--- src/rtl/wallace_mult_pipe.sv ---
// -----------------------------------------------------------------------------
// wallace_mult_pipe
//
// Pipelined WIDTH x WIDTH Wallace-tree multiplier with a valid/ready stream
// interface and a per-transaction signed/unsigned mode.
//
//   S1: registers in_a, in_b, in_signed
//   S2: registers the two rows (sum / carry) left by the Wallace reduction of
//       the S1 partial products (Baugh-Wooley in signed mode)
//   S3: registers the ripple-carry sum of the S2 rows into out_p
//
// All ranks move together on adv = !v3 | out_ready, so a stalled output
// freezes the whole pipe while empty output slots let bubbles collapse.
//
// Ports:
//   clk        clock, rising edge
//   rst_n      asynchronous active-low reset
//   in_valid   operands valid            in_ready   operands accepted (= adv)
//   in_a       multiplicand (WIDTH)      in_b       multiplier (WIDTH)
//   in_signed  1: two's complement operands, 0: unsigned
//   out_valid  out_p holds a product     out_ready  consumer accepts product
//   out_p      product, 2*WIDTH bits, modulo 2^(2*WIDTH)
// -----------------------------------------------------------------------------
module wallace_mult_pipe #(
   parameter int WIDTH = 8
) (
   input  logic               clk,
   input  logic               rst_n,
   input  logic               in_valid,
   output logic               in_ready,
   input  logic [WIDTH-1:0]   in_a,
   input  logic [WIDTH-1:0]   in_b,
   input  logic               in_signed,
   output logic               out_valid,
   input  logic               out_ready,
   output logic [2*WIDTH-1:0] out_p
);

   localparam int PW     = 2 * WIDTH;  // product / column count
   localparam int H      = WIDTH + 4;  // column height bound, with margin for incoming carries
   localparam int LAYERS = 16;         // enough 3:2 layers to bring WIDTH+1 rows down to 2 for WIDTH<=32

   // Builds the partial-product columns and reduces them with layers of full
   // and half adders until every column holds at most two bits. Returns
   // {carry_row, sum_row}. Everything indexed by cnt[] is fixed by WIDTH, so
   // the loops unroll into a static adder tree.
   function automatic logic [2*PW-1:0] wallace_rows(
      input logic [WIDTH-1:0] a,
      input logic [WIDTH-1:0] b,
      input logic             sgn
   );
      logic [H-1:0]  col  [PW];
      logic [H-1:0]  nxt  [PW];
      int            cnt  [PW];
      int            ncnt [PW];
      logic [PW-1:0] row0;
      logic [PW-1:0] row1;
      logic          x, y, z, s, c;
      int            rem;

      for (int k = 0; k < PW; k++) begin
         col[k] = '0;
         cnt[k] = 0;
      end

      // AND array; in signed mode, bits that pair exactly one operand MSB with
      // a non-MSB bit are inverted (Baugh-Wooley).
      for (int i = 0; i < WIDTH; i++) begin
         for (int j = 0; j < WIDTH; j++) begin
            x = a[j] & b[i];
            if (sgn && ((i == WIDTH-1) != (j == WIDTH-1))) x = ~x;
            col[i+j][cnt[i+j]] = x;
            cnt[i+j]++;
         end
      end

      // Baugh-Wooley correction constants, present only in signed mode.
      col[WIDTH][cnt[WIDTH]] = sgn;
      cnt[WIDTH]++;
      col[PW-1][cnt[PW-1]] = sgn;
      cnt[PW-1]++;

      for (int l = 0; l < LAYERS; l++) begin
         for (int k = 0; k < PW; k++) begin
            nxt[k]  = '0;
            ncnt[k] = 0;
         end
         for (int k = 0; k < PW; k++) begin
            if (cnt[k] < 3) begin
               // Short columns pass straight through to the next layer.
               for (int m = 0; m < 3; m++) begin
                  if (m < cnt[k] && ncnt[k] < H) begin
                     nxt[k][ncnt[k]] = col[k][m];
                     ncnt[k]++;
                  end
               end
            end else begin
               for (int g = 0; g < H/3; g++) begin
                  if (3*g + 3 <= cnt[k]) begin
                     x = col[k][3*g];
                     y = col[k][3*g+1];
                     z = col[k][3*g+2];
                     s = x ^ y ^ z;
                     c = (x & y) | (x & z) | (y & z);
                     if (ncnt[k] < H) begin
                        nxt[k][ncnt[k]] = s;
                        ncnt[k]++;
                     end
                     // Carries leaving the top column fall off: result is mod 2^PW.
                     if (k < PW-1) begin
                        if (ncnt[k+1] < H) begin
                           nxt[k+1][ncnt[k+1]] = c;
                           ncnt[k+1]++;
                        end
                     end
                  end
               end
               rem = cnt[k] - 3 * (cnt[k] / 3);
               if (rem == 2) begin
                  x = col[k][cnt[k]-2];
                  y = col[k][cnt[k]-1];
                  if (ncnt[k] < H) begin
                     nxt[k][ncnt[k]] = x ^ y;
                     ncnt[k]++;
                  end
                  if (k < PW-1) begin
                     if (ncnt[k+1] < H) begin
                        nxt[k+1][ncnt[k+1]] = x & y;
                        ncnt[k+1]++;
                     end
                  end
               end else if (rem == 1) begin
                  if (ncnt[k] < H) begin
                     nxt[k][ncnt[k]] = col[k][cnt[k]-1];
                     ncnt[k]++;
                  end
               end
            end
         end
         for (int k = 0; k < PW; k++) begin
            col[k] = nxt[k];
            cnt[k] = ncnt[k];
         end
      end

      for (int k = 0; k < PW; k++) begin
         row0[k] = (cnt[k] > 0) ? col[k][0] : 1'b0;
         row1[k] = (cnt[k] > 1) ? col[k][1] : 1'b0;
      end
      return {row1, row0};
   endfunction

   // Ripple-carry adder; the final carry-out is dropped.
   function automatic logic [PW-1:0] ripple_add(
      input logic [PW-1:0] x,
      input logic [PW-1:0] y
   );
      logic [PW-1:0] sum;
      logic          cy;
      cy = 1'b0;
      for (int k = 0; k < PW; k++) begin
         sum[k] = x[k] ^ y[k] ^ cy;
         cy     = (x[k] & y[k]) | (cy & (x[k] ^ y[k]));
      end
      return sum;
   endfunction

   // Pipeline state
   logic             v1_q, v1_d, v2_q, v2_d, v3_q, v3_d;
   logic [WIDTH-1:0] a_q, a_d, b_q, b_d;
   logic             sgn_q, sgn_d;
   logic [PW-1:0]    rs_q, rs_d, rc_q, rc_d;
   logic [PW-1:0]    p_q, p_d;
   logic             adv;

   // NOTE: every signal assigned in always_comb gets a value on every path
   // (here via the hold branch of each ternary), otherwise a latch is inferred.
   always_comb begin
      adv      = !v3_q | out_ready;
      in_ready = adv;

      v1_d  = adv ? in_valid : v1_q;
      v2_d  = adv ? v1_q     : v2_q;
      v3_d  = adv ? v2_q     : v3_q;

      a_d   = adv ? in_a      : a_q;
      b_d   = adv ? in_b      : b_q;
      sgn_d = adv ? in_signed : sgn_q;

      {rc_d, rs_d} = adv ? wallace_rows(a_q, b_q, sgn_q) : {rc_q, rs_q};

      p_d   = adv ? ripple_add(rs_q, rc_q) : p_q;
   end

   // NOTE: sequential state uses non-blocking assignments so every flop samples
   // the pre-edge value of its neighbours regardless of statement order.
   always_ff @(posedge clk or negedge rst_n) begin
      if (!rst_n) begin
         v1_q  <= 1'b0;
         v2_q  <= 1'b0;
         v3_q  <= 1'b0;
         a_q   <= '0;
         b_q   <= '0;
         sgn_q <= 1'b0;
         rs_q  <= '0;
         rc_q  <= '0;
         p_q   <= '0;
      end else begin
         v1_q  <= v1_d;
         v2_q  <= v2_d;
         v3_q  <= v3_d;
         a_q   <= a_d;
         b_q   <= b_d;
         sgn_q <= sgn_d;
         rs_q  <= rs_d;
         rc_q  <= rc_d;
         p_q   <= p_d;
      end
   end

   assign out_valid = v3_q;
   assign out_p     = p_q;

endmodule
--- config.mk ---
export PLATFORM = ihp-sg13g2
export DESIGN_NAME = wallace_mult_pipe
export DESIGN_NICKNAME = d
export VERILOG_FILES = /design/src/rtl/wallace_mult_pipe.sv
export SDC_FILE = /design/constraint.sdc
export NUM_CORES = 1
export LEC_CHECK = 0
export ABC_CLOCK_PERIOD_IN_PS = 3640
export BUFFER_PORTS_ARGS = -buffer_cell sg13g2_buf_4
export CORE_UTILIZATION = 50
export CTS_CLUSTER_DIAMETER = 120
export CTS_CLUSTER_SIZE = 5
export DETAILED_ROUTE_END_ITERATION = 10
export PLACE_DENSITY = 0.8
export SLEW_MARGIN = 10
export SYNTH_ARGS = -nofsm -noshare
export SYNTH_HDL_FRONTEND = slang
export SYNTH_SLANG_ARGS = --single-unit
--- constraint.sdc ---
create_clock -name clk -period 3.64 [get_ports clk]
set_input_delay 0.364 -clock clk [delete_from_list [all_inputs] [get_ports clk]]
set_output_delay 0.364 -clock clk [all_outputs]
set_load 0.005 [all_outputs]
==> flow_summary.toml, run 1 <==
[status]
status = "complete, but fails checks"
violations = "max-fanout violations"

[pwr]
leakagePower_uw = 0.479
pwr_density_cell_nw_per_um2 = 414
vdd.ir_drop.worst_uv = 10400
p_total_uw = 3840

[yosys]
yosysTopAreaCell = "dfrbpq_1"
ys_ff_latch = 59
syn_nets = 606
syn_area_per_cell_um2 = 14.3
ys_warn_count = 1
synth.distinct_cells = 29
synthesis.area_um2 = 8350
synthCells = 585
synth_seq_area_share_pct = 34.6
synth_top_area_share_pct = 34.6
ys_top_cells_by_area = "dfrbpq_1 35%, xnor2_1 13%, nand2_1 9.9%, xor2_1 6.6%, o21ai_1 6.3%"

[floorplan]
taps = 0
rows = 33
start_util_pct = 52.0
die_width_um = 164
ioPinCount = 39
core_area_um2 = 16000
die_y_um = 164
dieArea_um2 = 27000

[timing]
tightest_slew_ns = 0.471
period_share_pct = 74.5
min_period_ns = 2.71
hold_violations = 0
timing.setup.tns_ns = 0
drv_fanout = 1
relSlewSlack_pct = 81.2
slew_violations = 0
fin_ws_ns = 0.929
rsz0062_at_grt = "no"
max_freq_mhz = 369
clock-skew-final_ns = 0.00634
setup_violations = 0

[final_layout]
fillers = 873
post_route_cells_drive_above_1_share_pct = 8.88
diodes = 0
multi_input_area_um2 = 5010
layout.nets = 671
regArea_um2 = 2890
final_cell_mix = "114 x nand2_1, 76 x xnor2_1, 59 x dfrbpq_1"
area_delta_synth_final_pct = 11.0
fin_area_um2 = 9270
final_common_cell = "nand2_1"
final_core_util_pct = 57.8

[worst_hold_path]
hold_path.class = "primary input to asynchronous set/reset pin"

[grt]
track_usage_pct = 7.50
grt_overflow_total = 0
grt_pass1_wl_um = 23300
grt_pass1_vias = 3962
grt_start_max_net_pins = 17
antenna_found_initial = 0

[placement]
gp_congestion = 0.533
port_buffers = 38
hpwl_um = 11200
place_area_um2 = 8850
pre_cts_ws_ns = 1.02

[clocking]
clockBufferDepth = 2
numCtsBuffers = 17
postCtsHoldBufs = 0
cts_sinks = 59
cts_resized = 0
cts_tree = "done"
post-cts-setup-buffer-count = 0
path_clk_slew_ns = 0.03
htree_levels = 4
clk_latency_ns = 0.33
cts-root-buf = "buf_4"

[drt]
topRoutingLayerUsed = "Metal5"
dr_wl_metal4_um = 574
drt_first_iter_violations = 269
wl_um = 13800
antenna_left = 0
routed-via-count = 3925
wl_per_cell_um = 21.2
firstDrtPassIters = 5
vias_per_cell = 6.01
drc = 0
wirelength_metal2_um = 6960
routed-wl-metal3_um = 6240

[flow_run]
cap_violations = 0

[critical_path]
path_max_fanout = 8
worstSetupStartpointType = "flip-flop"
crit_required_ns = 3.84
r2r_slack_ns = 0.93
worstSetupPathType = "flip-flop to flip-flop"
arrival_ns = 2.92
cp-end-kind = "flip-flop"
reg2reg_depth = 13
cell families after synthesis:
logic type             share of synthesized area (%)
AO/OA/AOI/OAI                                   13.1
XOR/XNOR                                        19.8
buffers and inverters                           5.37
flip-flops                                      34.6
multiplexers                                    5.22
AND/OR/NAND/NOR                                 21.9
routing by layer:
metal	track usage, %	vias up
Metal2	18.6	1708
Metal3	12.0	100
Metal4	0.153	5
Metal5	0	-
Metal1	-	2112
power breakdown:
group | internal [uW] | switching (uW)
logic | 922 | 1030
registers | 1240 | 119
clock network | 335 | 192
worst paths after layout:
path | start | endpoint
max in group asynchronous | rst_n | rc_q[6]
worst max-delay path | sgn_q | rs_q[14]
min in group clk | in_a[4] | a_q[4]
worst max register to register | sgn_q | rs_q[14]
worst min register to register | v2_q | out_valid
worst min-delay path | rst_n | b_q[5]
cell usage after synthesis:
library cell	instances
nor3_1	9
xnor2_1	76
nor2b_1	5
or3_1	4
buf_8	4
or4_1	1
o21ai_1	58
nand2b_1	6
nand2_2	2
buf_2	12
a21o_1	7
mux2_1	24
and2_1	14
nand3_1	14
a221oi_1	7
inv_1	17
xor2_1	38
nor4_1	2
a21oi_1	30
buf_4	3
a21o_2	1
dfrbpq_1	59
buf_1	15
and3_1	4
nand4_1	3
or2_1	14
a22oi_1	8
nor2_1	34
nand2_1	114
layout make-up:
class,instances,area share (%)
Clock inverter,5,0.294
Timing Repair Buffer,80,9.24
Multi-Input combinational cell,475,54.1
Sequential cell,59,31.2
Clock buffer,17,4.23
Inverter,17,0.998
through the flow:
step	cells	hold slack [ns]
2_1_floorplan	585	0.263
3_3_place_gp	631	0.269
3_5_place_dp	631	0.275
4_1_cts	653	0.191
5_1_grt	653	0.173
6_report	653	0.205
worst max-delay path: stages (launching register included):
cell and delay (ns):
dfrbpq_1 0.20, buf_1 0.21, buf_1 0.25, xor2_1 0.22
a21o_1 0.17, and2_1 0.13, a21o_1 0.11, a221oi_1 0.12
and3_1 0.13, a221oi_1 0.31, nand2_2 0.17, a221oi_1 0.32
xnor2_1 0.15, o21ai_1 0.09
registers in the layout, summed over array words and instances, names as in the netlist:
register,cells
a_q,8
rs_q,16
b_q,8
rc_q,7
v2_q,1
out_valid,1
sgn_q,1
out_p,16
v1_q,1
(Power assumes the default switching activity.)
==> inputs of run 2 (changes only) <==
--- a/config.mk
+++ b/config.mk
@@ -5,13 +5,13 @@
 export SDC_FILE = /design/constraint.sdc
 export NUM_CORES = 1
 export LEC_CHECK = 0
-export ABC_CLOCK_PERIOD_IN_PS = 3640
+export ABC_CLOCK_PERIOD_IN_PS = 2250
 export BUFFER_PORTS_ARGS = -buffer_cell sg13g2_buf_4
 export CORE_UTILIZATION = 50
 export CTS_CLUSTER_DIAMETER = 120
 export CTS_CLUSTER_SIZE = 5
 export DETAILED_ROUTE_END_ITERATION = 10
-export PLACE_DENSITY = 0.8
+export PLACE_DENSITY = 0.83
 export SLEW_MARGIN = 10
 export SYNTH_ARGS = -nofsm -noshare
 export SYNTH_HDL_FRONTEND = slang
==> constraint.sdc (replaced) <==
create_clock -name clk -period 2.25 [get_ports clk]
set_input_delay 0.225 -clock clk [delete_from_list [all_inputs] [get_ports clk]]
set_output_delay 0.225 -clock clk [all_outputs]
set_load 0.005 [all_outputs]
==> run 2 against run 1 <==
The flow finishes with violations (max-fanout violations, negative setup slack); core utilization increased by 3.8 points; count of clock-buffer cells in the layout unchanged; clock power increased by 61%; largest cell class unchanged; routed wire length increased by 8.4%; clock skew decreased by 0.0023 ns; non-clock buffer count increased by 54; critical path type unchanged; maximum frequency increased by 19%; global-route usage decreased by 0.075 points.
==> flow_summary.toml, run 2 (synthesized netlist as in run 1, its figures left out) <==
[grt]
antenna_found_initial = 0
track_usage_pct = 7.42
grt_pass1_vias = 3886
grt_overflow_total = 0
grt_start_max_net_pins = 17
grt_pass1_wl_um = 23200

[drt]
topRoutingLayerUsed = "Metal5"
drt_first_iter_violations = 302
routed-wl-metal3_um = 6450
firstDrtPassIters = 5
drc = 0
wirelength_metal2_um = 7910
wl_per_cell_um = 21.2
vias_per_cell = 5.94
wl_um = 15000
dr_wl_metal4_um = 633
antenna_left = 0
routed-via-count = 4200

[clocking]
numCtsBuffers = 17
htree_levels = 4
cts-root-buf = "buf_4"
cts_sinks = 59
cts_tree = "done"
path_clk_slew_ns = 0.03
clk_latency_ns = 0.33
clockBufferDepth = 2

[placement]
port_buffers = 38
hpwl_um = 11100
pre_cts_ws_ns = -0.0921
gp_congestion = 0.476

[critical_path]
critPathTopFamily = "XOR/XNOR gates"
slowest_stage = "dfrbpq_2"
cpPeakStageDelay_ns = 0.25
cpMostUsedCell = "xnor2_1"
crit_required_ns = 2.44
worstSetupPathType = "flip-flop to flip-flop"
arrival_ns = 2.47
cp_num_buf_inv = 3
reg2reg_from = "b_q[5]"
worstSetupPathDepth = 15
crit_chain = "buf_8, nand2_2, xnor2_1, xnor2_1, xor2_1, buf_2, xor2_1, xnor2_1, xnor2_1, a21o_2, nand3_1, a221oi_1, buf_2, o21ai_1, o21ai_1"
reg2reg_depth = 15
path_max_fanout = 7
worstSetupStartpointType = "flip-flop"
cp-end-kind = "flip-flop"
r2r_slack_ns = -0.03
rr_endpoint = "rs_q[15]"

[floorplan]
taps = 0
rows = 33
start_util_pct = 52.0
die_width_um = 164
ioPinCount = 39
dieArea_um2 = 27000
die_y_um = 164
core_area_um2 = 16000

[pwr]
sequentialPowerShare_pct = 34.0
comb_power_share_pct = 53.1
leakagePower_uw = 0.446
pwr_density_cell_nw_per_um2 = 668
power.switching_uw = 2320
clkPwrFrac_pct = 12.8
vdd.ir_drop.worst_uv = 11200
p_total_uw = 6600
swShare_pct = 35.2
p_int_uw = 4280

[status]
status = "complete, but fails checks"
violations = "max-fanout violations, negative setup slack"

[final_layout]
fillers = 853
diodes = 0
post_route_cells_drive_above_1_share_pct = 14.4
final_cell_mix = "106 x nand2_1, 82 x buf_1, 76 x xnor2_1"
layout.nets = 725
final_common_cell = "nand2_1"
area_delta_synth_final_pct = 18.4
final_core_util_pct = 61.6

[worst_hold_path]
min_to = "a_q[7]"
hold_start = "in_a[7]"
worstHoldPathCells = 2
hold_path.class = "primary input to flip-flop"

[timing]
relSlewSlack_pct = 87.6
min_period_ns = 2.28
hold_violations = 0
clock-skew-final_ns = 0.00402
slew_violations = 0
setup_violations = 3
tightest_slew_ns = 0.312
rsz0062_at_grt = "yes"
max_freq_mhz = 439
period_share_pct = 101
drv_fanout = 1
fin_ws_ns = -0.0287

[flow_run]
cap_violations = 0
## run 2: cell count changes in the layout (fill, tap and decap cells not counted), moves of 8 or more
cell / change
nand2_2: +8
nand2_1: -8
buf_1: +40
dfrbpq_1: -12
dfrbpq_2: +12
## run 2: power groups by stage
stage                     Clock, uW  Combinational [uW]  Sequential [uW]
final                           848                3510             2240
after floorplan                   0                2620             2160
after detailed placement          0                3130             2250
after CTS                       870                3200             2240
after global routing            920                3880             2290
after global placement            0                3010             2230
## run 2: through the flow
step	instances	setup TNS (ns)	hold WS, ns	instance area [um2]
final	707	-0.0565	0.0844	9880
after global routing	707	-0.508	0.0551	9880
after CTS	668	0	0.0686	9400
after detailed placement	640	-0.259	0.278	8920
after global placement	640	0	0.272	8920
after floorplan	585	0	0.263	8350
## run 2: layer usage
metal | global-route usage, % | up-vias
Metal3 | 12.1 | 134
Metal5 | 0 | -
Metal2 | 18.1 | 1850
Metal4 | 0.0681 | 2
Metal1 | - | 2214
## run 2: layout make-up
| class | instances | area, um2 | area share (%) |
|---|---|---|---|
| clock buffers | 17 | 392 | 3.96 |
| repair buffers | 134 | 1370 | 13.8 |
| clock inverters | 5 | 27.2 | 0.275 |
| flip-flops and latches | 59 | 2910 | 29.5 |
| inverters | 17 | 92.5 | 0.936 |
| multi-input cells | 475 | 5090 | 51.5 |
## run 2: worst max-delay path by stage
stage	start	to
final	b_q[5]	rs_q[15]
after detailed placement	sgn_q	rs_q[15]
after global routing	a_q[7]	rs_q[15]
after floorplan	b_q[4]	rs_q[14]
after global placement	b_q[5]	rs_q[13]
after CTS	a_q[5]	rs_q[15]
## run 2: what timing repair did
| item | in CTS | in global routing |
|---|---|---|
| hold buffers | 0 | 0 |
| pin swaps | 4 | 32 |
| setup endpoints to repair | 3 | 7 |
| setup buffers | 6 | 39 |
| gates resized for setup | 4 | 40 |
==> inputs of run 3 (changes only) <==
--- a/config.mk
+++ b/config.mk
@@ -11,7 +11,7 @@
 export CTS_CLUSTER_DIAMETER = 120
 export CTS_CLUSTER_SIZE = 5
 export DETAILED_ROUTE_END_ITERATION = 10
-export PLACE_DENSITY = 0.83
+export PLACE_DENSITY = 0.82
 export SLEW_MARGIN = 10
 export SYNTH_ARGS = -nofsm -noshare
 export SYNTH_HDL_FRONTEND = slang
==> run 3 against run 2 <==
The run ends with max-fanout violations unresolved; first-iteration DRC count is 22% lower; largest power group unchanged; global-route usage shrank 0.082 points; sequential power is essentially flat; non-clock buffer count is 15 lower; worst setup slack gained 0.031 ns.
==> flow_summary.toml, run 3 (synthesized netlist as in run 1, its figures left out) <==
[grt]
track_usage_pct = 7.34
grt_start_max_net_pins = 17
grt_pass1_wl_um = 23100
antenna_found_initial = 0
grt_pass1_vias = 3881
grt_overflow_total = 0

[pwr]
leakagePower_uw = 0.462
vdd.ir_drop.worst_uv = 15300
pwr_density_cell_nw_per_um2 = 665
clkPwrFrac_pct = 13.2
comb_power_share_pct = 51.9
p_int_uw = 4170
sequentialPowerShare_pct = 34.9
swShare_pct = 34.9
power.switching_uw = 2230

[critical_path]
crit_required_ns = 2.45
cp-end-kind = "flip-flop"
rr_endpoint = "rs_q[13]"
reg2reg_depth = 14
reg2reg_from = "a_q[2]"
r2r_slack_ns = 0.003
worstSetupStartpointType = "flip-flop"
path_max_fanout = 5
worstSetupPathType = "flip-flop to flip-flop"
arrival_ns = 2.45

[timing]
relSlewSlack_pct = 85.2
max_freq_mhz = 445
slew_violations = 0
hold_violations = 0
min_period_ns = 2.25
drv_fanout = 1
setup_violations = 0
fin_ws_ns = 0.00254
period_share_pct = 99.9
tightest_slew_ns = 0.371
rsz0062_at_grt = "yes"
holdWs_ns = 0.0907
clock-skew-final_ns = 0.00437

[floorplan]
die_width_um = 164
taps = 0
core_area_um2 = 16000
start_util_pct = 52.0
die_y_um = 164
rows = 33
ioPinCount = 39
dieArea_um2 = 27000

[placement]
hpwl_um = 11200
place_area_um2 = 8920
pre_cts_ws_ns = -0.0379
port_buffers = 38
gp_congestion = 0.491

[drt]
routed-via-count = 4122
wl_um = 14600
wirelength_metal2_um = 7710
firstDrtPassIters = 4
vias_per_cell = 5.96
antenna_left = 0
routed-wl-metal3_um = 6270
dr_wl_metal4_um = 557
drc = 0
drt_first_iter_violations = 237
wl_per_cell_um = 21.1

[worst_hold_path]
hold_path.class = "primary input to flip-flop"
hold_start = "in_b[4]"
min_to = "b_q[4]"
worstHoldPathCells = 2

[flow_run]
cap_violations = 0

[clocking]
clk_latency_ns = 0.32
clockBufferDepth = 2
cts_tree = "done"
cts-root-buf = "buf_4"
path_clk_slew_ns = 0.03
numCtsBuffers = 17
htree_levels = 4
postCtsHoldBufs = 0
cts_sinks = 59

[final_layout]
final_common_cell = "nand2_1"
fillers = 845
layout.nets = 710
area_delta_synth_final_pct = 15.5
post_route_cells_drive_above_1_share_pct = 12.1
final_cell_mix = "112 x nand2_1, 76 x xnor2_1, 73 x buf_1"
fin_area_um2 = 9650
diodes = 0
regArea_um2 = 2910
multi_input_area_um2 = 5050

[status]
violations = "max-fanout violations"
status = "complete, but fails checks"
run 3: changes by cell type in the layout (fill, tap and decap cells not counted), sizes merged:
| cell | change |
|---|---|
| buf | -15 |
run 3: metrics by stage:
step	power, uW	setup TNS, ns	utilization, %	instances
global route	6880	-0.299	60.1	692
floorplan	4780	0	-	585
finish	6410	0	60.1	692
detailed placement	5370	-0.0755	55.6	640
CTS	6280	0	58.3	665
global placement	5250	0	55.6	640
run 3: worst max-delay path by stage:
stage	from	endpoint	slack [ns]
2_1_floorplan	b_q[4]	rs_q[14]	0.17
3_3_place_gp	b_q[4]	rs_q[15]	0.07
3_5_place_dp	b_q[4]	rs_q[14]	-0.04
4_1_cts	a_q[4]	rs_q[13]	0.02
5_1_grt	b_q[7]	rs_q[15]	-0.11
6_report	a_q[2]	rs_q[13]	0.003
run 3: layer usage:
| metal | part of all wire [%] | global-route usage (%) | vias up |
|---|---|---|---|
| Metal4 | 3.8 | 0 | 4 |
| Metal3 | 43 | 11.7 | 111 |
| Metal1 | - | - | 2190 |
| Metal5 | 0.43 | 0 | - |
| Metal2 | 53 | 18.3 | 1817 |
run 3: what timing repair did:
item                                    4_1_cts  5_1_grt
pin swaps                                     3       21
endpoints found under the setup margin        3        7
resized for setup                             1       25
setup buffers                                 3       27
run 3: cell type report:
type / instances / share of cell area, %
Multi-Input combinational cell: 475 / 52.4
Clock buffer: 17 / 4.06
Timing Repair Buffer: 119 / 12.2
Inverter: 17 / 0.959
Sequential cell: 59 / 30.1
Clock inverter: 5 / 0.282
run 3: power by group through the flow:
stage	registers (uW)	logic, uW	clock network [uW]
floorplan	2160	2620	0
global placement	2230	3020	0
detailed placement	2240	3130	0
CTS	2230	3180	866
global route	2280	3690	913
finish	2240	3330	846
run 3: worst max-delay path: stages, from the launching register on:
cell and delay [ns]:
dfrbpq_1 0.22, nand2_1 0.09, xor2_1 0.15, o21ai_1 0.21, nand3_1 0.18, buf_1 0.10, a21o_1 0.14, a221oi_1 0.23
and3_1 0.18, a221oi_1 0.04, buf_2 0.13, nand2_2 0.05, mux2_1 0.17, or4_1 0.20, nand3_1 0.04
